Note: the PDK is modified. The flow below ran on IHP SG13G2 with a modified .lib file, in which the cells' delays, pin capacitances and power were randomly rescaled. The results are therefore not those of the original IHP SG13G2. The other PDK files (.lef, .gds, wire RC) are unchanged.

`src/rtl/execute_control_unit_pkg.sv`:
```
// Shared decode constants for the execute stage: opcodes, funct fields,
// ALU operation codes and the 2-bit alu_opcode class encodings.
package execute_control_unit_pkg;

  localparam logic [5:0] R_TYPE = 6'b000000;
  localparam logic [5:0] LW     = 6'b100011;
  localparam logic [5:0] SW     = 6'b101011;
  localparam logic [5:0] BEQ    = 6'b000100;
  localparam logic [5:0] BNE    = 6'b000101;
  localparam logic [5:0] ADDI   = 6'b001000;
  localparam logic [5:0] ORI    = 6'b001101;
  localparam logic [5:0] LUI    = 6'b001111;
  localparam logic [5:0] J      = 6'b000010;

  localparam logic [5:0] FUNCT_ADD = 6'b100000;
  localparam logic [5:0] FUNCT_SUB = 6'b100010;
  localparam logic [5:0] FUNCT_AND = 6'b100100;
  localparam logic [5:0] FUNCT_OR  = 6'b100101;
  localparam logic [5:0] FUNCT_NOR = 6'b100111;
  localparam logic [5:0] FUNCT_SLT = 6'b101010;

  typedef enum logic [1:0] {
    ALUOP_MEM    = 2'b00,
    ALUOP_BRANCH = 2'b01,
    ALUOP_FUNCT  = 2'b10,
    ALUOP_OR     = 2'b11
  } alu_opcode_e;

  typedef enum logic [3:0] {
    ALU_AND  = 4'b0000,
    ALU_OR   = 4'b0001,
    ALU_ADD  = 4'b0010,
    ALU_SUB  = 4'b0110,
    ALU_SLT  = 4'b0111,
    ALU_NOR  = 4'b1100,
    ALU_NONE = 4'b1111
  } alu_op_e;

endpackage

```
`src/rtl/execute_control_unit_alu.sv`:
```
// Combinational ALU core; add/sub wrap modulo 2^WIDTH, unknown codes yield zero.
module arithmetic_logic_unit_core
  import execute_control_unit_pkg::*;
#(
  parameter int unsigned WIDTH = 32
) (
  input  logic [WIDTH-1:0] operand_a,
  input  logic [WIDTH-1:0] operand_b,
  input  logic [3:0]       alu_control,
  output logic [WIDTH-1:0] result
);

  logic less_than;

  always_comb begin
    less_than = ($signed(operand_a) < $signed(operand_b));
    result    = '0;
    case (alu_control)
      ALU_AND: result = operand_a & operand_b;
      ALU_OR:  result = operand_a | operand_b;
      ALU_ADD: result = operand_a + operand_b;
      ALU_SUB: result = operand_a - operand_b;
      ALU_SLT: result = {{(WIDTH-1){1'b0}}, less_than};
      ALU_NOR: result = ~(operand_a | operand_b);
      default: result = '0;
    endcase
  end

endmodule

```
`src/rtl/execute_control_unit.sv`:
```
// Execute stage: combinational opcode/ALU-control decode feeding a registered
// ALU result and zero flag.
module execute_control_unit
  import execute_control_unit_pkg::*;
#(
  parameter int unsigned WIDTH = 32
) (
  input  logic             system_clock,
  input  logic             reset,
  input  logic             hold,
  input  logic [5:0]       opcode,
  input  logic [5:0]       function_code,
  input  logic [WIDTH-1:0] operand_a,
  input  logic [WIDTH-1:0] operand_register,
  input  logic [WIDTH-1:0] extended_immediate,
  output logic             branch_eq,
  output logic             branch_ne,
  output logic             jump,
  output logic             memory_read,
  output logic             memory_write,
  output logic             memory_to_register,
  output logic             register_destination,
  output logic             register_write,
  output logic             alu_source,
  output logic             shift_upper,
  output logic [1:0]       alu_opcode,
  output logic [3:0]       alu_control_signal,
  output logic [WIDTH-1:0] result_output,
  output logic             zero_output
);

  alu_opcode_e      alu_class;
  logic [WIDTH-1:0] operand_b;
  logic [WIDTH-1:0] alu_result;

  always_comb begin
    branch_eq            = 1'b0;
    branch_ne            = 1'b0;
    jump                 = 1'b0;
    memory_read          = 1'b0;
    memory_write         = 1'b0;
    memory_to_register   = 1'b0;
    register_destination = 1'b0;
    register_write       = 1'b0;
    alu_source           = 1'b0;
    shift_upper          = 1'b0;
    alu_class            = ALUOP_MEM;
    case (opcode)
      R_TYPE: begin
        register_destination = 1'b1;
        register_write       = 1'b1;
        alu_class            = ALUOP_FUNCT;
      end
      LW: begin
        alu_source         = 1'b1;
        memory_read        = 1'b1;
        memory_to_register = 1'b1;
        register_write     = 1'b1;
      end
      SW: begin
        alu_source   = 1'b1;
        memory_write = 1'b1;
      end
      BEQ: begin
        branch_eq = 1'b1;
        alu_class = ALUOP_BRANCH;
      end
      BNE: begin
        branch_ne = 1'b1;
        alu_class = ALUOP_BRANCH;
      end
      ADDI: begin
        alu_source     = 1'b1;
        register_write = 1'b1;
      end
      ORI: begin
        alu_source     = 1'b1;
        register_write = 1'b1;
        alu_class      = ALUOP_OR;
      end
      LUI: begin
        shift_upper    = 1'b1;
        alu_source     = 1'b1;
        register_write = 1'b1;
      end
      J:       jump = 1'b1;
      default: ;
    endcase
  end

  assign alu_opcode = alu_class;

  always_comb begin
    alu_control_signal = ALU_NONE;
    case (alu_class)
      ALUOP_MEM:    alu_control_signal = ALU_ADD;
      ALUOP_BRANCH: alu_control_signal = ALU_SUB;
      ALUOP_OR:     alu_control_signal = ALU_OR;
      ALUOP_FUNCT: begin
        case (function_code)
          FUNCT_ADD: alu_control_signal = ALU_ADD;
          FUNCT_SUB: alu_control_signal = ALU_SUB;
          FUNCT_AND: alu_control_signal = ALU_AND;
          FUNCT_OR:  alu_control_signal = ALU_OR;
          FUNCT_NOR: alu_control_signal = ALU_NOR;
          FUNCT_SLT: alu_control_signal = ALU_SLT;
          default:   alu_control_signal = ALU_NONE;
        endcase
      end
      default: alu_control_signal = ALU_NONE;
    endcase
  end

  assign operand_b = alu_source ? extended_immediate : operand_register;

  arithmetic_logic_unit_core #(.WIDTH(WIDTH)) alu_core (
    .operand_a   (operand_a),
    .operand_b   (operand_b),
    .alu_control (alu_control_signal),
    .result      (alu_result)
  );

  // zero flag is derived from the same combinational result being captured
  always_ff @(posedge system_clock) begin
    if (reset) begin
      result_output <= '0;
      zero_output   <= 1'b1;
    end else if (!hold) begin
      result_output <= alu_result;
      zero_output   <= (alu_result == '0);
    end
  end

endmodule

```
`config.mk`:
```
export PLATFORM = ihp-sg13g2
export DESIGN_NAME = execute_control_unit
export DESIGN_NICKNAME = d
export VERILOG_FILES = /design/src/rtl/execute_control_unit_pkg.sv /design/src/rtl/execute_control_unit_alu.sv /design/src/rtl/execute_control_unit.sv
export SDC_FILE = /design/constraint.sdc
export NUM_CORES = 1
export LEC_CHECK = 0
export BUFFER_PORTS_ARGS = -buffer_cell sg13g2_buf_2
export CAP_MARGIN = 30
export CELL_PAD_IN_SITES_DETAIL_PLACEMENT = 0
export CELL_PAD_IN_SITES_GLOBAL_PLACEMENT = 2
export CORE_MARGIN = 18
export CORE_UTILIZATION = 33
export DETAILED_ROUTE_END_ITERATION = 10
export HOLD_SLACK_MARGIN = 0.05
export LIB_FILES = /design/modified/sg13g2_stdcell_typ_1p20V_25C.lib
export PLACE_DENSITY = 0.89
export SETUP_SLACK_MARGIN = 0.3
export SKIP_LAST_GASP = 1
export SLEW_MARGIN = 20
export SYNTH_ARGS = -nofsm -noshare
export SYNTH_HDL_FRONTEND = slang
export SYNTH_HIERARCHICAL = 1
export SYNTH_SLANG_ARGS = --single-unit
```
`constraint.sdc`:
```
create_clock -name system_clock -period 6.1 [get_ports system_clock]
set_input_delay 1.83 -clock system_clock [delete_from_list [all_inputs] [get_ports system_clock]]
set_output_delay 1.83 -clock system_clock [all_outputs]
set_load 0.05 [all_outputs]
```
`ihp-sg13g2_excerpts/config.mk`:
```
# From ihp-sg13g2/config.mk (excerpt)
# The design's config.mk overrides what is set with ?=.
export DONT_USE_CELLS += \
sg13g2_lgcp_1 \
sg13g2_sighold \
sg13g2_slgcp_1 \
sg13g2_dfrbp_2
export CORE_MARGIN ?= 17.5
export PLACE_DENSITY ?= 0.65
export MIN_ROUTING_LAYER    ?= Metal2
export MAX_ROUTING_LAYER    ?= Metal5
```
`ihp-sg13g2_excerpts/tech.lef`:
```
# From ihp-sg13g2/lef/sg13g2_tech.lef (excerpt)
LAYER Metal1
  TYPE ROUTING ;
  DIRECTION HORIZONTAL ;
  PITCH 0.42 ;
  WIDTH 0.16 ;
END Metal1
LAYER Metal2
  TYPE ROUTING ;
  DIRECTION VERTICAL ;
  PITCH 0.48 ;
  WIDTH 0.20 ;
END Metal2
LAYER Metal3
  TYPE ROUTING ;
  DIRECTION HORIZONTAL ;
  PITCH 0.42 ;
  WIDTH 0.20 ;
END Metal3
LAYER Metal4
  TYPE ROUTING ;
  DIRECTION VERTICAL ;
  PITCH 0.48 ;
  WIDTH 0.20 ;
END Metal4
LAYER Metal5
  TYPE ROUTING ;
  DIRECTION HORIZONTAL ;
  PITCH 0.42 ;
  WIDTH 0.20 ;
END Metal5
# From ihp-sg13g2/lef/sg13g2_stdcell.lef (excerpt)
SITE CoreSite
  CLASS CORE ;
  SIZE 0.48 BY 3.78 ;
END CoreSite
```
`ihp-sg13g2_excerpts/setRC.tcl`:
```
# From ihp-sg13g2/setRC.tcl (excerpt)
# Resistance in kohm and capacitance in pF, per um of wire. Final timing uses extracted values instead.
set_layer_rc -layer Metal2 -resistance 2.53519E-03 -capacitance 1.69121E-04
set_layer_rc -layer Metal3 -resistance 1.54329E-03 -capacitance 1.82832E-04
set_layer_rc -layer Metal4 -resistance 6.31424E-04 -capacitance 1.66454E-04
set_layer_rc -layer Metal5 -resistance 6.84051E-04 -capacitance 8.57431E-05
set_wire_rc -signal -resistance 2.07259E-03 -capacitance 1.73072E-04
set_wire_rc -clock -resistance 2.48603E-03 -capacitance 1.44812E-04
```
`ihp-sg13g2_excerpts/modified/cells.lib`:
```
/* Modified .lib (not the original IHP SG13G2 values) */
/* An excerpt, not the whole library; the values are the modified ones that the flow read. It holds,
   for a selection of cell families, the type with the most instances after synthesis of run 1. Some
   cells of the worst setup path after synthesis of run 1 are included. Some of that path's arcs
   have their delay table, with only the index points near the path's slews and loads. Where several
   tables fit an arc's edges, the slowest sets its delay; tables that set no delay on this path are
   left out. Further tables are examples, with their first few index points only. Everything else is
   left out. */
/* /design/modified/sg13g2_stdcell_typ_1p20V_25C.lib (modified) */
library (sg13g2_stdcell_typ_1p20V_25C) {
  delay_model : table_lookup;
  capacitive_load_unit (1,pf);
  leakage_power_unit : "1pW";
  time_unit : "1ns";
  voltage_unit : "1V";
  nom_voltage : 1.2;
  power_lut_template (POWER_7x7ds1) {
    variable_1 : input_transition_time;
    variable_2 : total_output_net_capacitance;
  }
  lu_table_template (TIMING_DELAY_7x7ds1) {
    variable_1 : input_net_transition;
    variable_2 : total_output_net_capacitance;
  }
  power_lut_template (passive_POWER_7x1ds1) {
    variable_1 : input_transition_time;
  }
  cell (sg13g2_a21oi_1) {
    area : 9.072;
    cell_leakage_power : 107.608;
    pin (Y) {
      direction : "output";
      function : "!((A1*A2)+B1)";
    }
    pin (A1) {
      direction : "input";
      capacitance : 0.00337559;
      rise_capacitance : 0.00334423;
      fall_capacitance : 0.00340695;
    }
    pin (A2) {
      direction : "input";
      capacitance : 0.00341543;
      rise_capacitance : 0.00346732;
      fall_capacitance : 0.00336354;
    }
    pin (B1) {
      direction : "input";
      capacitance : 0.00322368;
      rise_capacitance : 0.00330266;
      fall_capacitance : 0.00314472;
    }
  }
  cell (sg13g2_a221oi_1) {
    area : 14.5152;
    pin (Y) {
      direction : "output";
      function : "!((A1*A2)+(B1*B2)+C1)";
      timing () {
        related_pin : "A1";
        timing_sense : negative_unate;
        timing_type : combinational;
        when : "(A2 * B1 * !B2 * !C1)";
        cell_rise (TIMING_DELAY_7x7ds1) {
          index_1 ("0.0186, 0.0966");
          index_2 ("0.001, 0.0234, 0.039");
          values ( \
            "0.0886357, 0.255101, 0.369284", \
            "0.112164, 0.280374, 0.394842" \
          );
        }
      }
    }
    pin (A1) {
      direction : "input";
      capacitance : 0.00332254;
      rise_capacitance : 0.0032942;
      fall_capacitance : 0.00335087;
    }
    pin (A2) {
      direction : "input";
      capacitance : 0.00336277;
      rise_capacitance : 0.00341685;
      fall_capacitance : 0.00330869;
    }
    pin (B1) {
      direction : "input";
      capacitance : 0.00327547;
      rise_capacitance : 0.00326616;
      fall_capacitance : 0.00328479;
    }
    pin (B2) {
      direction : "input";
      capacitance : 0.00338306;
      rise_capacitance : 0.00345548;
      fall_capacitance : 0.00331065;
    }
    pin (C1) {
      direction : "input";
      capacitance : 0.00319861;
      rise_capacitance : 0.00328537;
      fall_capacitance : 0.00311184;
    }
  }
  cell (sg13g2_and2_1) {
    area : 9.072;
    cell_leakage_power : 108.712;
    pin (X) {
      direction : "output";
      function : "(A*B)";
    }
    pin (A) {
      direction : "input";
      capacitance : 0.00272054;
      rise_capacitance : 0.00272248;
      fall_capacitance : 0.00271859;
    }
    pin (B) {
      direction : "input";
      capacitance : 0.00271365;
      rise_capacitance : 0.00277077;
      fall_capacitance : 0.00265653;
    }
  }
  cell (sg13g2_and4_1) {
    area : 14.5152;
    pin (X) {
      direction : "output";
      function : "(A*B*C*D)";
      timing () {
        related_pin : "D";
        timing_sense : positive_unate;
        timing_type : combinational;
        cell_rise (TIMING_DELAY_7x7ds1) {
          index_1 ("0.0186, 0.0966");
          index_2 ("0.001, 0.0234");
          values ( \
            "0.149446, 0.238091", \
            "0.179352, 0.268407" \
          );
        }
      }
    }
    pin (A) {
      direction : "input";
      capacitance : 0.00253565;
      rise_capacitance : 0.00252135;
      fall_capacitance : 0.00254996;
    }
    pin (B) {
      direction : "input";
      capacitance : 0.0026705;
      rise_capacitance : 0.00270738;
      fall_capacitance : 0.0026336;
    }
    pin (C) {
      direction : "input";
      capacitance : 0.00266557;
      rise_capacitance : 0.00271242;
      fall_capacitance : 0.00261873;
    }
    pin (D) {
      direction : "input";
      capacitance : 0.00267409;
      rise_capacitance : 0.00273104;
      fall_capacitance : 0.00261713;
    }
  }
  cell (sg13g2_buf_1) {
    area : 7.2576;
    cell_leakage_power : 133.484;
    pin (X) {
      direction : "output";
      function : "A";
    }
    pin (A) {
      direction : "input";
      capacitance : 0.00226339;
      rise_capacitance : 0.00229273;
      fall_capacitance : 0.00223405;
    }
  }
  cell (sg13g2_buf_4) {
    area : 14.5152;
    pin (X) {
      direction : "output";
      function : "A";
      timing () {
        related_pin : "A";
        timing_sense : positive_unate;
        timing_type : combinational;
        cell_rise (TIMING_DELAY_7x7ds1) {
          index_1 ("0.0186, 0.0966, 0.174");
          index_2 ("0.001, 0.0936");
          values ( \
            "0.083618, 0.172837", \
            "0.132823, 0.223438", \
            "0.167641, 0.261174" \
          );
        }
      }
    }
    pin (A) {
      direction : "input";
      capacitance : 0.00370215;
      rise_capacitance : 0.0038592;
      fall_capacitance : 0.00354511;
    }
  }
  cell (sg13g2_dfrbpq_1) {
    area : 48.9888;
    cell_leakage_power : 709.617;
    pin (Q) {
      direction : "output";
      function : "IQ";
      timing () {
        related_pin : "CLK";
        timing_sense : non_unate;
        timing_type : rising_edge;
        cell_rise (TIMING_DELAY_7x7ds1) {
          index_1 ("0.0186, 0.0966");
          index_2 ("0.001, 0.0234");
          values ( \
            "0.154749, 0.21934", \
            "0.191944, 0.257105" \
          );
        }
      }
    }
    pin (CLK) {
      direction : "input";
      capacitance : 0.00329592;
      rise_capacitance : 0.00353353;
      fall_capacitance : 0.00301871;
      internal_power () {
        rise_power (passive_POWER_7x1ds1) {
          index_1 ("0.0186, 0.0966");
          values ( \
            "0.0115991, 0.0111935" \
          );
        }
      }
    }
    pin (D) {
      direction : "input";
      capacitance : 0.00168935;
      rise_capacitance : 0.00167734;
      fall_capacitance : 0.00170137;
    }
    pin (RESET_B) {
      direction : "input";
      capacitance : 0.00605313;
      rise_capacitance : 0.00606494;
      fall_capacitance : 0.00604327;
    }
    ff (IQ,IQN) {
      clear : "RESET_B'";
      clocked_on : "CLK";
      next_state : "D";
    }
  }
  cell (sg13g2_inv_1) {
    area : 5.4432;
    cell_leakage_power : 42.2121;
    pin (Y) {
      direction : "output";
      function : "!(A)";
      timing () {
        related_pin : "A";
        timing_sense : negative_unate;
        timing_type : combinational;
        cell_rise (TIMING_DELAY_7x7ds1) {
          index_1 ("0.0186, 0.0966");
          index_2 ("0.001, 0.0234, 0.039");
          values ( \
            "0.0150122, 0.0619747, 0.09354", \
            "0.0290784, 0.0929867, 0.12581" \
          );
        }
      }
    }
    pin (A) {
      direction : "input";
      capacitance : 0.00395708;
      rise_capacitance : 0.0040285;
      fall_capacitance : 0.00388568;
    }
  }
  cell (sg13g2_mux2_1) {
    area : 18.144;
    cell_leakage_power : 221.705;
    pin (X) {
      direction : "output";
      function : "(!S*A0)+(S*A1)";
      timing () {
        related_pin : "S";
        timing_sense : negative_unate;
        timing_type : combinational;
        when : "(A0 * !A1)";
        cell_fall (TIMING_DELAY_7x7ds1) {
          index_1 ("0.0186, 0.0966, 0.174");
          index_2 ("0.001, 0.0234");
          values ( \
            "0.106727, 0.157607", \
            "0.132434, 0.183258", \
            "0.148815, 0.199548" \
          );
        }
      }
    }
    pin (A0) {
      direction : "input";
      capacitance : 0.00311422;
      rise_capacitance : 0.00316177;
      fall_capacitance : 0.00306665;
    }
    pin (A1) {
      direction : "input";
      capacitance : 0.00323076;
      rise_capacitance : 0.00327813;
      fall_capacitance : 0.0031834;
    }
    pin (S) {
      direction : "input";
      capacitance : 0.00565635;
      rise_capacitance : 0.00570818;
      fall_capacitance : 0.00560451;
    }
  }
  cell (sg13g2_nand2_1) {
    area : 7.2576;
    cell_leakage_power : 81.2456;
    pin (Y) {
      direction : "output";
      function : "!(A*B)";
      internal_power () {
        related_pin : "B";
        rise_power (POWER_7x7ds1) {
          index_1 ("0.0186, 0.0966");
          index_2 ("0.001, 0.0234, 0.039");
          values ( \
            "0.00226342, 0.00243461, 0.00240597", \
            "0.00208641, 0.00227666, 0.00228269" \
          );
        }
      }
    }
    pin (A) {
      direction : "input";
      capacitance : 0.00256848;
      rise_capacitance : 0.0026056;
      fall_capacitance : 0.00253136;
    }
    pin (B) {
      direction : "input";
      capacitance : 0.00265053;
      rise_capacitance : 0.00275547;
      fall_capacitance : 0.00254558;
    }
  }
  cell (sg13g2_nand3_1) {
    area : 9.072;
    pin (Y) {
      direction : "output";
      function : "!(A*B*C)";
      timing () {
        related_pin : "B";
        timing_sense : negative_unate;
        timing_type : combinational;
        cell_rise (TIMING_DELAY_7x7ds1) {
          index_1 ("0.0186, 0.0966");
          index_2 ("0.001, 0.0234, 0.039");
          values ( \
            "0.0248112, 0.0782001, 0.114594", \
            "0.0479195, 0.114595, 0.151973" \
          );
        }
      }
    }
    pin (A) {
      direction : "input";
      capacitance : 0.002563;
      rise_capacitance : 0.00259501;
      fall_capacitance : 0.00253098;
    }
    pin (B) {
      direction : "input";
      capacitance : 0.00267845;
      rise_capacitance : 0.00277227;
      fall_capacitance : 0.00258462;
    }
    pin (C) {
      direction : "input";
      capacitance : 0.00265146;
      rise_capacitance : 0.00275922;
      fall_capacitance : 0.0025437;
    }
  }
  cell (sg13g2_nor2_1) {
    area : 7.2576;
    cell_leakage_power : 65.5096;
    pin (Y) {
      direction : "output";
      function : "!(A+B)";
    }
    pin (A) {
      direction : "input";
      capacitance : 0.00392248;
      rise_capacitance : 0.00388571;
      fall_capacitance : 0.00395924;
    }
    pin (B) {
      direction : "input";
      capacitance : 0.00376559;
      rise_capacitance : 0.00386067;
      fall_capacitance : 0.00367049;
    }
  }
  cell (sg13g2_nor4_1) {
    area : 10.8864;
    pin (Y) {
      direction : "output";
      function : "!(A+B+C+D)";
      timing () {
        related_pin : "A";
        timing_sense : negative_unate;
        timing_type : combinational;
        cell_rise (TIMING_DELAY_7x7ds1) {
          index_1 ("0.0186, 0.0966");
          index_2 ("0.001, 0.0234");
          values ( \
            "0.0799503, 0.263995", \
            "0.0974011, 0.281984" \
          );
        }
      }
    }
    pin (A) {
      direction : "input";
      capacitance : 0.00385291;
      rise_capacitance : 0.0038086;
      fall_capacitance : 0.00389721;
    }
    pin (B) {
      direction : "input";
      capacitance : 0.00387387;
      rise_capacitance : 0.00386209;
      fall_capacitance : 0.00388563;
    }
    pin (C) {
      direction : "input";
      capacitance : 0.00383431;
      rise_capacitance : 0.00385216;
      fall_capacitance : 0.00381644;
    }
    pin (D) {
      direction : "input";
      capacitance : 0.00365404;
      rise_capacitance : 0.00377255;
      fall_capacitance : 0.00353554;
    }
  }
  cell (sg13g2_o21ai_1) {
    area : 9.072;
    cell_leakage_power : 139.304;
    pin (Y) {
      direction : "output";
      function : "!((A1+A2)*B1)";
      timing () {
        related_pin : "A2";
        timing_sense : negative_unate;
        timing_type : combinational;
        cell_rise (TIMING_DELAY_7x7ds1) {
          index_1 ("0.0186, 0.0966, 0.174");
          index_2 ("0.001, 0.0234");
          values ( \
            "0.0596535, 0.220691", \
            "0.0896553, 0.257032", \
            "0.110713, 0.292531" \
          );
        }
      }
      internal_power () {
        related_pin : "B1";
        rise_power (POWER_7x7ds1) {
          index_1 ("0.0186, 0.0966");
          index_2 ("0.001, 0.0234");
          values ( \
            "0.00271004, 0.00353186", \
            "0.00246462, 0.00315416" \
          );
        }
      }
    }
    pin (A1) {
      direction : "input";
      capacitance : 0.00350641;
      rise_capacitance : 0.00360275;
      fall_capacitance : 0.00341008;
    }
    pin (A2) {
      direction : "input";
      capacitance : 0.00347422;
      rise_capacitance : 0.00366864;
      fall_capacitance : 0.00327981;
    }
    pin (B1) {
      direction : "input";
      capacitance : 0.00333802;
      rise_capacitance : 0.0034316;
      fall_capacitance : 0.00324443;
    }
  }
  cell (sg13g2_or2_1) {
    area : 9.072;
    cell_leakage_power : 122.938;
    pin (X) {
      direction : "output";
      function : "(A+B)";
    }
    pin (A) {
      direction : "input";
      capacitance : 0.00232062;
      rise_capacitance : 0.00231174;
      fall_capacitance : 0.0023295;
    }
    pin (B) {
      direction : "input";
      capacitance : 0.00215929;
      rise_capacitance : 0.00220802;
      fall_capacitance : 0.00211055;
    }
  }
  cell (sg13g2_or4_1) {
    area : 14.5152;
    pin (X) {
      direction : "output";
      function : "(A+B+C+D)";
      timing () {
        related_pin : "C";
        timing_sense : positive_unate;
        timing_type : combinational;
        cell_fall (TIMING_DELAY_7x7ds1) {
          index_1 ("0.0186, 0.0966, 0.174");
          index_2 ("0.001, 0.0234, 0.039");
          values ( \
            "0.106392, 0.161841, 0.18859", \
            "0.122794, 0.178652, 0.205292", \
            "0.136468, 0.192872, 0.219545" \
          );
        }
      }
    }
    pin (A) {
      direction : "input";
      capacitance : 0.00243258;
      rise_capacitance : 0.00244496;
      fall_capacitance : 0.0024202;
    }
    pin (B) {
      direction : "input";
      capacitance : 0.00234732;
      rise_capacitance : 0.00238032;
      fall_capacitance : 0.00231434;
    }
    pin (C) {
      direction : "input";
      capacitance : 0.00231653;
      rise_capacitance : 0.00236445;
      fall_capacitance : 0.00226861;
    }
    pin (D) {
      direction : "input";
      capacitance : 0.00223935;
      rise_capacitance : 0.00233738;
      fall_capacitance : 0.00214133;
    }
  }
  cell (sg13g2_tiehi) {
    area : 7.2576;
    cell_leakage_power : 57.4854;
    pin (L_HI) {
      direction : "output";
      function : "1";
    }
  }
  cell (sg13g2_xnor2_1) {
    area : 14.5152;
    cell_leakage_power : 138.285;
    pin (Y) {
      direction : "output";
      function : "!(A^B)";
      timing () {
        related_pin : "A";
        timing_sense : positive_unate;
        timing_type : combinational;
        when : "B";
        cell_fall (TIMING_DELAY_7x7ds1) {
          index_1 ("0.0186, 0.0966");
          index_2 ("0.001, 0.0234");
          values ( \
            "0.0605141, 0.142757", \
            "0.0907239, 0.17314" \
          );
        }
      }
    }
    pin (A) {
      direction : "input";
      capacitance : 0.00635262;
      rise_capacitance : 0.00639013;
      fall_capacitance : 0.00631512;
    }
    pin (B) {
      direction : "input";
      capacitance : 0.00574979;
      rise_capacitance : 0.00577386;
      fall_capacitance : 0.00572572;
    }
  }
}
```
(results with the modified .lib)
# Word level (Yosys, flattened, before mapping)

Cells that the tools add are included.
W data, S select, Z words.

Bitwise operators: 3
Add/sub/neg operators: 2
Reductions and logical operators: 7
Order comparisons: 1
Equal/unequal tests: 22
Multiplexer cells: 14

Operators with widths:

| kind                 | count |
|---|---|
| $pmux W32 S6         | 1 |
| $eq A6 B6 Y1 const B | 8 |
| $add A32 B32 Y32     | 1 |
| $and A32 B32 Y32     | 1 |
| $logic_not A32 Y1    | 1 |
| $lt A32 B32 Y1       | 1 |
| $mux W32             | 1 |
| $not A32 Y32         | 1 |
| $or A32 B32 Y32      | 1 |
| $sub A32 B32 Y32     | 1 |
| $pmux W4 S6          | 1 |
| $eq A6 B4 Y1 const B | 3 |
| $pmux W4 S4          | 1 |
| $eq A6 B3 Y1 const B | 2 |
| $reduce_or A5 Y1     | 2 |
| $mux W1              | 9 |
| $eq A4 B3 Y1 const B | 2 |
| $eq A6 B2 Y1 const B | 1 |
| $logic_not A6 Y1     | 1 |
| $pmux W2 S3          | 1 |
| $eq A2 B2 Y1 const B | 2 |
| $eq A4 B1 Y1 const B | 1 |
| $eq A4 B2 Y1 const B | 1 |
| $eq A4 B4 Y1 const B | 1 |
| 4 further kinds      | 4 |

Flip-flop bits (word level): 33
Bits of input ports: 111
Word-level logic and storage cells: 51
Output and inout port bits: 49

# Longest topological paths before layout

Gate-level depths: netlist of run 1.

Depth in word-level cells: 8
Depth in mapped cells: 27
Gate-level depth less buffers: 21

# Hierarchy

Netlist of run 1, hierarchy kept.

Modules (own cells, without submodules):

| module                     | sequential area each (µm²) | instances | cells an instance | area each (µm²) |
|---|---|---|---|---|
| arithmetic_logic_unit_core | 0.0                        | 1         | 847               | 7999.7 |
| execute_control_unit       | 1616.6                     | 1         | 241               | 3855.5 |

# Worst setup path after synthesis of run 1

Ideal clock, no wire load.

Kind: input -> register
From: input port opcode[0]
To: register zero_output
Path buffers: 6
Library setup time: 0.127 ns
Data required time: 5.973 ns
Data arrival time: 4.688 ns
Stages: 27
Setup slack: 1.286 ns
Cell sequence: buf_8 or3_1 nand3b_1 a21oi_2 buf_8 mux2_1 buf_2 xnor2_1 nand3_1 buf_4 nand2b_1 nand3_1 a221oi_1 buf_4 o21ai_1 a221oi_1 a221oi_1 a221oi_1 buf_8 nand3_1 nand4_1 and4_1 o21ai_1 nor4_1 nand4_1 or4_1 o21ai_1

Elaborated cells between the ends (all ways): 32
Classes of those cells: add/sub: 2; order compare: 1; eq/ne: 15; mux: 5; bitwise: 3; reduce/logical: 6

RTL lines:

| what                                                        | RTL line                                                       | source |
|---|---|---|
| start, declared                                             | execute_control_unit.sv:11                                     | `input logic [5:0] opcode,` |
| $eq A6 B4 Y1 / $eq A6 B6 Y1 (equally long branches)         | execute_control_unit.sv:48                                     | `case (opcode)` |
| $reduce_or A5 Y1 (no source line) (*)                       | -                                                              |  |
| $mux W1 (*)                                                 | execute_control_unit.sv:48                                     |  |
| $mux W32 (*)                                                | execute_control_unit.sv:114                                    | `assign operand_b = alu_source ? extended_immediate : operand_register;` |
| via operand_b[12]                                           | execute_control_unit.sv:33                                     | `logic [WIDTH-1:0] operand_b;` |
| $sub A32 B32 Y32 / $add A32 B32 Y32 (equally long branches) | execute_control_unit_alu.sv:22, execute_control_unit_alu.sv:21 |  |
| $pmux W32 S6 (*)                                            | execute_control_unit_alu.sv:18                                 | `case (alu_control)` |
| via alu_result[31]                                          | execute_control_unit.sv:34                                     | `logic [WIDTH-1:0] alu_result;` |
| $logic_not A32 Y1 (*)                                       | execute_control_unit.sv:130                                    | `zero_output <= (alu_result == '0);` |
| end signal, assigned                                        | execute_control_unit.sv:130                                    |  |
| end, declared                                               | execute_control_unit.sv:29                                     | `output logic zero_output` |

Mark *: on every way through the listed nets, which the timed path passes. The rest lies on a longest branch.
A chain may end at the register's enable or synchronous reset.

# Worst setup path after layout of run 1

From: input port opcode[1]
To: register zero_output

The elaborated chain is that of the path after synthesis.

# The excerpt's cells in the synthesized netlist of run 1

Instances and area:

| cell             | count | area of all instances (µm²) |
|---|---|---|
| o21ai_1          | 162   | 1469.7 |
| nand2_1          | 128   | 929.0 |
| nor2_1           | 106   | 769.3 |
| a21oi_1          | 88    | 798.3 |
| buf_1            | 73    | 529.8 |
| inv_1            | 59    | 321.1 |
| mux2_1           | 35    | 635.0 |
| dfrbpq_1         | 33    | 1616.6 |
| xnor2_1          | 33    | 479.0 |
| nand3_1          | 31    | 281.2 |
| and2_1           | 23    | 208.7 |
| a221oi_1         | 21    | 304.8 |
| nor4_1           | 18    | 196.0 |
| buf_4            | 13    | 188.7 |
| or2_1            | 10    | 90.7 |
| or4_1            | 5     | 72.6 |
| and4_1           | 3     | 43.5 |
| tiehi            | 1     | 7.3 |
| other types (18) | 246   | 2913.9 |
| total            | 1088  | 11855.3 |

# Slew, load and delay along the worst setup path after synthesis of run 1

Ideal clock, no wire load.

Kind: input -> register
Input arrival: 1.8300 ns

Arcs:

| cell             | arc      | transitions  | input transition (ns) | load capacitance (pF) | cell delay (ns) |
|---|---|---|---|---|---|
| buf_8            | A -> X   | fall -> fall | 0.0000                | 0.0262                | 0.0744 |
| or3_1            | B -> X   | fall -> fall | 0.0292                | 0.0089                | 0.1013 |
| nand3b_1         | A_N -> Y | fall -> fall | 0.0331                | 0.0066                | 0.0977 |
| a21oi_2          | A1 -> Y  | fall -> rise | 0.0685                | 0.0432                | 0.1562 |
| buf_8            | A -> X   | rise -> rise | 0.1680                | 0.0571                | 0.1643 |
| mux2_1           | S -> X   | rise -> fall | 0.0559                | 0.0026                | 0.1226 |
| buf_2            | A -> X   | fall -> fall | 0.0259                | 0.0234                | 0.1117 |
| xnor2_1          | A -> Y   | fall -> fall | 0.0571                | 0.0089                | 0.1044 |
| nand3_1          | B -> Y   | fall -> rise | 0.0637                | 0.0039                | 0.0460 |
| buf_4            | A -> X   | rise -> rise | 0.0370                | 0.0136                | 0.1074 |
| nand2b_1         | A_N -> Y | rise -> rise | 0.0375                | 0.0028                | 0.0549 |
| nand3_1          | C -> Y   | rise -> fall | 0.0245                | 0.0070                | 0.0802 |
| [... 3 more ...] | -        | -            | -                     | -                     | - |
| a221oi_1         | A1 -> Y  | fall -> rise | 0.0710                | 0.0146                | 0.2063 |
| a221oi_1         | B1 -> Y  | rise -> fall | 0.2068                | 0.0031                | 0.0958 |
| a221oi_1         | C1 -> Y  | fall -> rise | 0.0761                | 0.0087                | 0.1164 |
| buf_8            | A -> X   | rise -> rise | 0.1481                | 0.0223                | 0.1400 |
| nand3_1          | B -> Y   | rise -> fall | 0.0362                | 0.0108                | 0.1003 |
| nand4_1          | C -> Y   | fall -> rise | 0.0963                | 0.0027                | 0.0592 |
| and4_1           | D -> X   | rise -> rise | 0.0403                | 0.0034                | 0.1674 |
| o21ai_1          | B1 -> Y  | rise -> fall | 0.0440                | 0.0065                | 0.0632 |
| nor4_1           | A -> Y   | fall -> rise | 0.0657                | 0.0026                | 0.1035 |
| nand4_1          | A -> Y   | rise -> fall | 0.0772                | 0.0023                | 0.0733 |
| or4_1            | C -> X   | fall -> fall | 0.0609                | 0.0033                | 0.1210 |
| o21ai_1          | A2 -> Y  | fall -> rise | 0.0276                | 0.0017                | 0.0680 |

Data arrival time: 4.6877 ns
Data required time: 5.9734 ns
Setup slack: 1.2857 ns

(results with the modified .lib)
==> flow_summary.ini, run 1 <==
[logic_synthesis]
yosysSeqAreaShare_pct = 13.6
synthCells = 1088
syn_area_um2 = 11900
ys.flop_type = dfrbpq_1
synth_compound_area_share_pct = 27.6
yosys.area_share.simple_pct = 33.5
syn_avg_cell_area_um2 = 10.9
synth.area.mux_share_pct = 5.86
yosys_warnings = 4
ys_ff_latch = 33
synth_xor_area_share_pct = 5.75
synthDistinctLibCells = 36
synth_comb_area_leader = simple AND/OR/NAND/NOR gates

[critical_path]
crit_family = compound AO/OA/AOI/OAI gates
cpPeakStageDelay_ns = 0.34
crit_chain = buf_2 -> or3_1 -> nand3b_1 -> a21oi_2 -> buf_1 -> mux2_1 -> xnor2_1 -> nand3_1 -> nand2b_1 -> nand3_1 -> a221oi_1 -> o21ai_1 -> a221oi_1 -> a221oi_1 -> a221oi_1 -> nand3_1 -> nand4_1 -> and4_1 -> o21ai_1 -> nor4_1 -> nand4_1 -> or4_1 -> o21ai_1
path_class = input port to flop
worst-path-max-fanout = 8
rrSetupSlack_ns = 5.66
worst_path_max_delay_cell = buf_1
worst-path-buf-inv = 2
cp_common_cell = a221oi_1
arrival_ns = 5.37
start_kind = input port
cp-end-kind = flop
required_ns = 6.18

[cts]
clk_latency_ns = 0.21
post_cts_resized = 0
cts_tree = done
cts.sinks = 33
root_buffer = buf_8
clk_pin_slew_ns = 0.03
post_cts.repair.setup_buffers = 0
cts_buffer_depth = 2
htree_levels = 3
cts_buffers = 9
hold_buffers = 0

[timing]
fin_crit_ns = 5.29
setup_viol = 0
slew_viol_final = 0
rsz0062_at_grt = false
hold_slack_ns = 0.281
setup_tns_ns = 0
worst_slew_pin_slew_ns = 0.478
max_freq_mhz = 189
slew_headroom_pct = 80.9
finalHoldViolations = 0
fin_crit_sh_pct = 86.8
fanout_violations = 0
fin_skew_ns = 0

[run_status]
outcome = finished, final reports clean

[detailed_routing]
via_per_inst = 6.09
drc = 0
wl_metal3_um = 16300
wl_metal2_um = 16100
routed_wl_um = 33200
ant_nets = 0
drt-initial-drc-count = 463
drt-wirelength-per-cell_um = 26.4
first_pass_iters = 4
wl_metal4_um = 763
vias = 7661
routed.top_layer = Metal4

[final_layout]
layout-drive-gt1-share_pct = 14.6
multiInputGateArea_um2 = 8620
nNetsFinal = 1363
fillers = 2462
final_common_cell = o21ai_1
syn_to_final_growth_pct = 10.5
layout_common_cells = o21ai_1, buf_2, nand2_1
num_antenna_cells = 0
seqCellArea_um2 = 1620

[grt]
grt_max_degree = 9
grt_remaining_overflow = 0
grt_pass1_vias = 7766
track_usage_pct = 8.37
grt_pass1_wl_um = 50600
grt_antenna_before_repair = 0

[floorplanning]
fp-row-count = 49
taps = 0
die_w_um = 226
die_height_um = 226
die_area_um2 = 50900
io_pins = 160
coreArea_um2 = 35000
start_util_pct = 33.8

[flow_run]
max-cap-violations = 0

[placement]
io_buffers = 159
dp_hpwl_um = 27900
place_congestion = 0.574

[hold_path]
hp-class = flop to flop

[power_and_ir_drop]
ir_worst_vdd_mv = 2.23
p_per_area_nw_per_um2 = 78.6
leakage_nw = 1390
routing by layer:
layer / global-route usage, % / vias up
Metal4: 0 / 0
Metal5: 0 / -
Metal1: - / 4060
Metal3: 14.5 / 133
Metal2: 19.5 / 3468
worst paths after layout:
kind,start,endpoint,cells after the start
worst min register to register,result_output[0],result_output[0],2
worst max register to register,result_output[20],result_output[20],2
worst max-delay path,opcode[1],zero_output,23
worst min-delay path,result_output[0],result_output[0],2
power breakdown:
part | switching [mW] | total (mW) | internal [mW]
Combinational | 0.276 | 0.472 | 0.195
Clock | 0.0688 | 0.214 | 0.144
Sequential | 0.00696 | 0.345 | 0.338
sequential cells by signal (all words and copies together), names as in the netlist:
register	cells
zero_output	1
result_output	32
through the flow:
stage	cell area [um2]	cells	worst slack [ns]	util (%)	power (mW)
CTS	13100	1257	0.748	37.4	1.03
global route	13100	1257	0.407	37.4	1.09
floorplan	12100	1120	1.29	-	0.718
detailed placement	12800	1241	0.538	36.5	0.817
global placement	12800	1241	0.722	36.5	0.815
finish	13100	1257	0.806	37.4	1.03
synth_stat cells (5+ instances only):
cell type / instances / area, um2
o21ai_1: 162 / 1470
nand2_1: 128 / 929
nor2_1: 106 / 769
a21oi_1: 88 / 798
buf_1: 73 / 530
nand2b_1: 62 / 562
inv_1: 59 / 321
a22oi_1: 49 / 532
mux2_1: 35 / 635
dfrbpq_1: 33 / 1620
xnor2_1: 33 / 479
nand3_1: 31 / 281
nor3_1: 25 / 227
and2_1: 23 / 209
a221oi_1: 21 / 305
buf_8: 20 / 472
nor4_1: 18 / 196
nor2b_1: 16 / 145
xor2_1: 14 / 203
buf_4: 13 / 189
a21o_1: 12 / 152
nand3b_1: 12 / 152
nand4_1: 11 / 120
or2_1: 10 / 90.7
and3_1: 9 / 114
buf_2: 5 / 45.4
or4_1: 5 / 72.6
kinds of logic after synthesis:
| logic type | Yosys count |
|---|---|
| buffers and inverters | 172 |
| other | 1 |
| multiplexers | 38 |
| AO/OA/AOI/OAI | 333 |
| XOR/XNOR | 47 |
| flip-flops | 33 |
| AND/OR/NAND/NOR | 464 |
cell type report:
| type | instances | area share (%) |
|---|---|---|
| multi-input combinational | 882 | 65.8 |
| timing repair buffer | 233 | 15.1 |
| sequential | 33 | 12.3 |
| inverter | 60 | 2.51 |
| clock buffer | 16 | 2.40 |
| tie | 33 | 1.83 |
tightest hold or removal path: stages, from the launching register on:
cell and delay (ns):
dfrbpq_1 0.17, nand2_1 0.03, a21oi_1 0.04
(Power assumes the default switching activity.)
==> run 2: changes to the inputs <==
- BUFFER_PORTS_ARGS: -buffer_cell sg13g2_buf_2 -> not set
- CORE_UTILIZATION: 33 -> 38
- DONT_BUFFER_PORTS: not set -> 1
- RECOVER_POWER: not set -> 100
- SKIP_CTS_REPAIR_TIMING: not set -> 1
(results with the modified .lib)
==> run 2 against run 1 <==
Net effect:
- non-clock buffer count shrank 186
- combinational power shrank 23%
- die area shrank 11%
- global-route usage grew 0.49 points
- register-to-register slack lost 0.18 ns
- maximum frequency shrank 0.87%
- cell count shrank 15%
- first-iteration DRC count shrank 21%
- worst hold slack gained 0.14 ns
- largest cell class unchanged
- clock skew is the same
==> flow_summary.ini, run 2 (synthesis results as in run 1) <==
[final_layout]
final_common_cell = o21ai_1
top_register = result_output
nNetsFinal = 1177
syn_to_final_growth_pct = -3.38
layout_common_cells = o21ai_1, nand2_1, nor2_1
top_regs = result_output: 32 flops, zero_output: 1 flops
largest_register_ffs = 32
num_antenna_cells = 0
postLayoutCellArea_um2 = 11500
layout-drive-gt1-share_pct = 1.96
fillers = 2157

[critical_path]
cp-end-kind = flop
arrival_ns = 5.42
start_kind = input port
path_class = input port to flop
crit_chain = or3_1 -> nand3b_1 -> a21oi_1 -> buf_1 -> buf_1 -> mux2_1 -> nor2b_1 -> o21ai_1 -> o21ai_1 -> a22oi_1 -> nor2_1 -> a21o_1 -> a221oi_1 -> a221oi_1 -> nand3_1 -> nand4_1 -> and4_1 -> o21ai_1 -> nor4_1 -> nand4_1 -> or4_1 -> o21ai_1
rr_startpoint = result_output[16]
worst_path_max_delay_cell = buf_1
cp-startpoint = opcode[1]
cp_common_cell = o21ai_1
worst-path-max-fanout = 8
required_ns = 6.18
cpPeakStageDelay_ns = 0.50

[detailed_routing]
first_pass_iters = 5
drt-wirelength-per-cell_um = 28.9
drc = 0
routed_wl_um = 30900
ant_nets = 0
drt-initial-drc-count = 368
vias = 7110
via_per_inst = 6.64

[timing]
fin_skew_ns = 0
fanout_violations = 0
fin_crit_ns = 5.34
slew_headroom_pct = 72.3
slew_viol_final = 0
fin_crit_sh_pct = 87.5
finalHoldViolations = 0
rsz0062_at_grt = false
setup_ws_ns = 0.760
setup_tns_ns = 0
max_freq_mhz = 187
setup_viol = 0
worst_slew_pin_slew_ns = 0.695

[grt]
track_usage_pct = 8.86
grt_pass1_wl_um = 47300
grt_pass1_vias = 7058
grt_antenna_before_repair = 0
grt_max_degree = 67
grt_remaining_overflow = 0

[cts]
clk_pin_slew_ns = 0.03
clk_latency_ns = 0.21
htree_levels = 3
cts_tree = done
cts.sinks = 33
root_buffer = buf_8
cts_buffers = 9
cts_buffer_depth = 2

[power_and_ir_drop]
power_uw = 964
ir_worst_vdd_mv = 1.09
leakage_nw = 1200
p_per_area_nw_per_um2 = 84.1

[placement]
pre_cts_ws_ns = 0.633
placed_area_um2 = 11100
place_congestion = 0.585
io_buffers = 0
dp_hpwl_um = 25900

[floorplanning]
io_pins = 160
die_area_um2 = 45200
start_util_pct = 38.7
die_w_um = 213
die_height_um = 213
coreArea_um2 = 30600
taps = 0
fp-row-count = 46

[run_status]
outcome = finished, final reports clean

[hold_path]
hp-class = flop to flop
hold_start = result_output[31]

[flow_run]
max-cap-violations = 0
run 2: cell types whose count changed in the layout (fill, tap and decap cells not counted):
cell,previous run,this run
buf_2,161,0
mux2_1,35,36
buf_1,72,47
a21oi_1,88,89
a21oi_2,1,0
mux2_2,3,2
run 2: per-layer routing:
metal | global-route usage (%) | wire length [um] | vias to the layer above
Metal3 | 15.3 | 15400 | 125
Metal4 | 0 | 639 | 0
Metal2 | 20.7 | 14900 | 3299
Metal5 | 0 | 0 | -
Metal1 | - | - | 3686
run 2: stage by stage:
stage	util [%]	hold WS [ns]	std cells
final	37.4	0.417	1071
after global routing	37.4	0.435	1071
after CTS	37.4	0.424	1071
after detailed placement	36.4	0.415	1055
after global placement	36.4	0.412	1055
after floorplan	-	0.395	1120
run 2: worst paths after layout:
check / endpoint / slack [ns] / cells after the start
worst max register to register: result_output[16] / 5.48 / 2
worst min register to register: result_output[31] / 0.42 / 2
worst max-delay path: zero_output / 0.76 / 22
worst min-delay path: result_output[31] / 0.42 / 2
run 2: where the power goes:
part           internal [mW]  switching, mW
clock                  0.145         0.0703
combinational          0.163          0.199
sequential             0.338         0.0471
run 2: final cells by class:
class                           count  area, um2  area share, %
Clock buffer                       16        314           2.74
Inverter                           60        328           2.87
Multi-Input combinational cell    882       8620           75.2
Sequential cell                    33       1620           14.1
Tie cell                           33        240           2.09
Timing Repair Buffer               47        341           2.98
run 2: worst max-delay path: cells and delay by family:
kind / cells / cell delay, ns
AOI/OAI and AO/OA: 9 / 1.26
and+or+nand+nor: 10 / 1.23
buffers and inverters: 2 / 0.87
muxes: 1 / 0.23
==> run 3: changes to the inputs <==
- GPL_TIMING_DRIVEN: not set -> 0
(results with the modified .lib)
==> run 3 against run 2 <==
Net effect:
- largest cell class unchanged
- setup slack got worse by 0.22 ns
- register-to-register slack about the same
- clock-buffer cell count unchanged
- first-iteration DRC count increased by 15%
- flip-flop and latch count unchanged
- global-route usage increased by 1.1 points
- largest power group is now combinational cells
- utilization increased by 4.4 points
==> flow_summary.ini, run 3 (synthesis results as in run 1) <==
[detailed_routing]
drc = 0
routed_wl_um = 34900
drt-wirelength-per-cell_um = 29.2
first_pass_iters = 4
wl_metal2_um = 16900
wl_metal4_um = 1150
drt-initial-drc-count = 425
wl_metal3_um = 16900
ant_nets = 0
vias = 7672
via_per_inst = 6.41

[power_and_ir_drop]
power_mw = 1.03
p_per_area_nw_per_um2 = 80.1
leakage_nw = 1150
ir_worst_vdd_mv = 2.46

[final_layout]
nNetsFinal = 1303
layout-drive-gt1-share_pct = 5.01
top_regs = result_output: 32 flops, zero_output: 1 flops
final_common_cell = o21ai_1
num_antenna_cells = 0
syn_to_final_growth_pct = 7.91
layout_common_cells = o21ai_1, buf_1, nand2_1
top_register = result_output
largest_register_ffs = 32

[cts]
root_buffer = buf_8
cts_tree = done
cts_buffer_depth = 2
clk_pin_slew_ns = 0.03
clk_latency_ns = 0.20
cts.sinks = 33
cts_buffers = 9
htree_levels = 3

[floorplanning]
io_pins = 160
die_height_um = 213
fp-row-count = 46
taps = 0
coreArea_um2 = 30600
die_w_um = 213
die_area_um2 = 45200
start_util_pct = 38.7

[timing]
fin_skew_ns = 0
fin_crit_ns = 5.56
finalHoldViolations = 0
fin_crit_sh_pct = 91.2
rsz0062_at_grt = false
max_freq_mhz = 180
fanout_violations = 0
slew_headroom_pct = 72.7
setup_viol = 0
setup_ws_ns = 0.538
worst_slew_pin_slew_ns = 0.686
slew_viol_final = 0

[placement]
io_buffers = 0
place_congestion = 0.577
pre_cts_ws_ns = -0.0569
dp_hpwl_um = 29600

[critical_path]
start_kind = input port
cp-end-kind = flop
required_ns = 6.18
worst_path_max_delay_cell = nand4_1
cp_common_cell = buf_1
worst-path-max-fanout = 8
arrival_ns = 5.64
cpPeakStageDelay_ns = 0.22
worstRegToRegCells = 2
path_class = input port to flop

[grt]
grt_pass1_wl_um = 51900
grt_antenna_before_repair = 0
grt_remaining_overflow = 0
grt_max_degree = 9
grt_pass1_vias = 7559
track_usage_pct = 9.98

[run_status]
outcome = finished, final reports clean

[hold_path]
hp-class = flop to flop
worstHoldPathCells = 2

[flow_run]
max-cap-violations = 0
run 3: cell type report:
| cell class | count | area [um2] |
|---|---|---|
| buffer | 112 | 1210 |
| multi-input combinational | 882 | 8620 |
| timing repair buffer | 61 | 459 |
| sequential | 33 | 1620 |
| clock buffer | 16 | 314 |
| inverter | 60 | 328 |
| tie | 33 | 240 |
| fill | 2066 | 17800 |
run 3: worst paths after layout:
kind                                         from           endpoint  slack (ns)
worst min-delay path            result_output[12]  result_output[12]        0.43
worst max register to register  result_output[30]  result_output[30]        5.49
worst max-delay path                    opcode[0]        zero_output        0.54
worst min register to register  result_output[12]  result_output[12]        0.43
run 3: critical path, delay by kind of cell:
| family | cells | cell delay [ns] |
|---|---|---|
| simple gates | 9 | 1.32 |
| buf+inv | 9 | 1.23 |
| compound gates | 8 | 0.88 |
| mux | 2 | 0.24 |
| xor+xnor | 1 | 0.13 |
run 3: per-stage QoR:
stage	cell area (um2)	cells	setup TNS [ns]	hold slack [ns]	utilization, %
after CTS	12800	1191	0	0.431	41.8
after floorplan	12100	1120	0	0.395	-
after detailed placement	12500	1175	-0.0569	0.422	40.8
after global routing	12800	1197	0	0.447	41.8
after global placement	12100	1120	0	0.421	39.5
final	12800	1197	0	0.431	41.8
run 3: power breakdown:
group | internal, mW | switching, mW | total (mW)
clock network | 0.144 | 0.0694 | 0.215
logic | 0.191 | 0.234 | 0.425
registers | 0.338 | 0.0468 | 0.385
run 3: routing by layer:
metal	up-vias	GRT usage, %	part of all wire (%)
Metal1	3951	-	-
Metal2	3564	23.6	48
Metal3	157	17.0	48
Metal4	0	0	3.3
Metal5	-	0	0
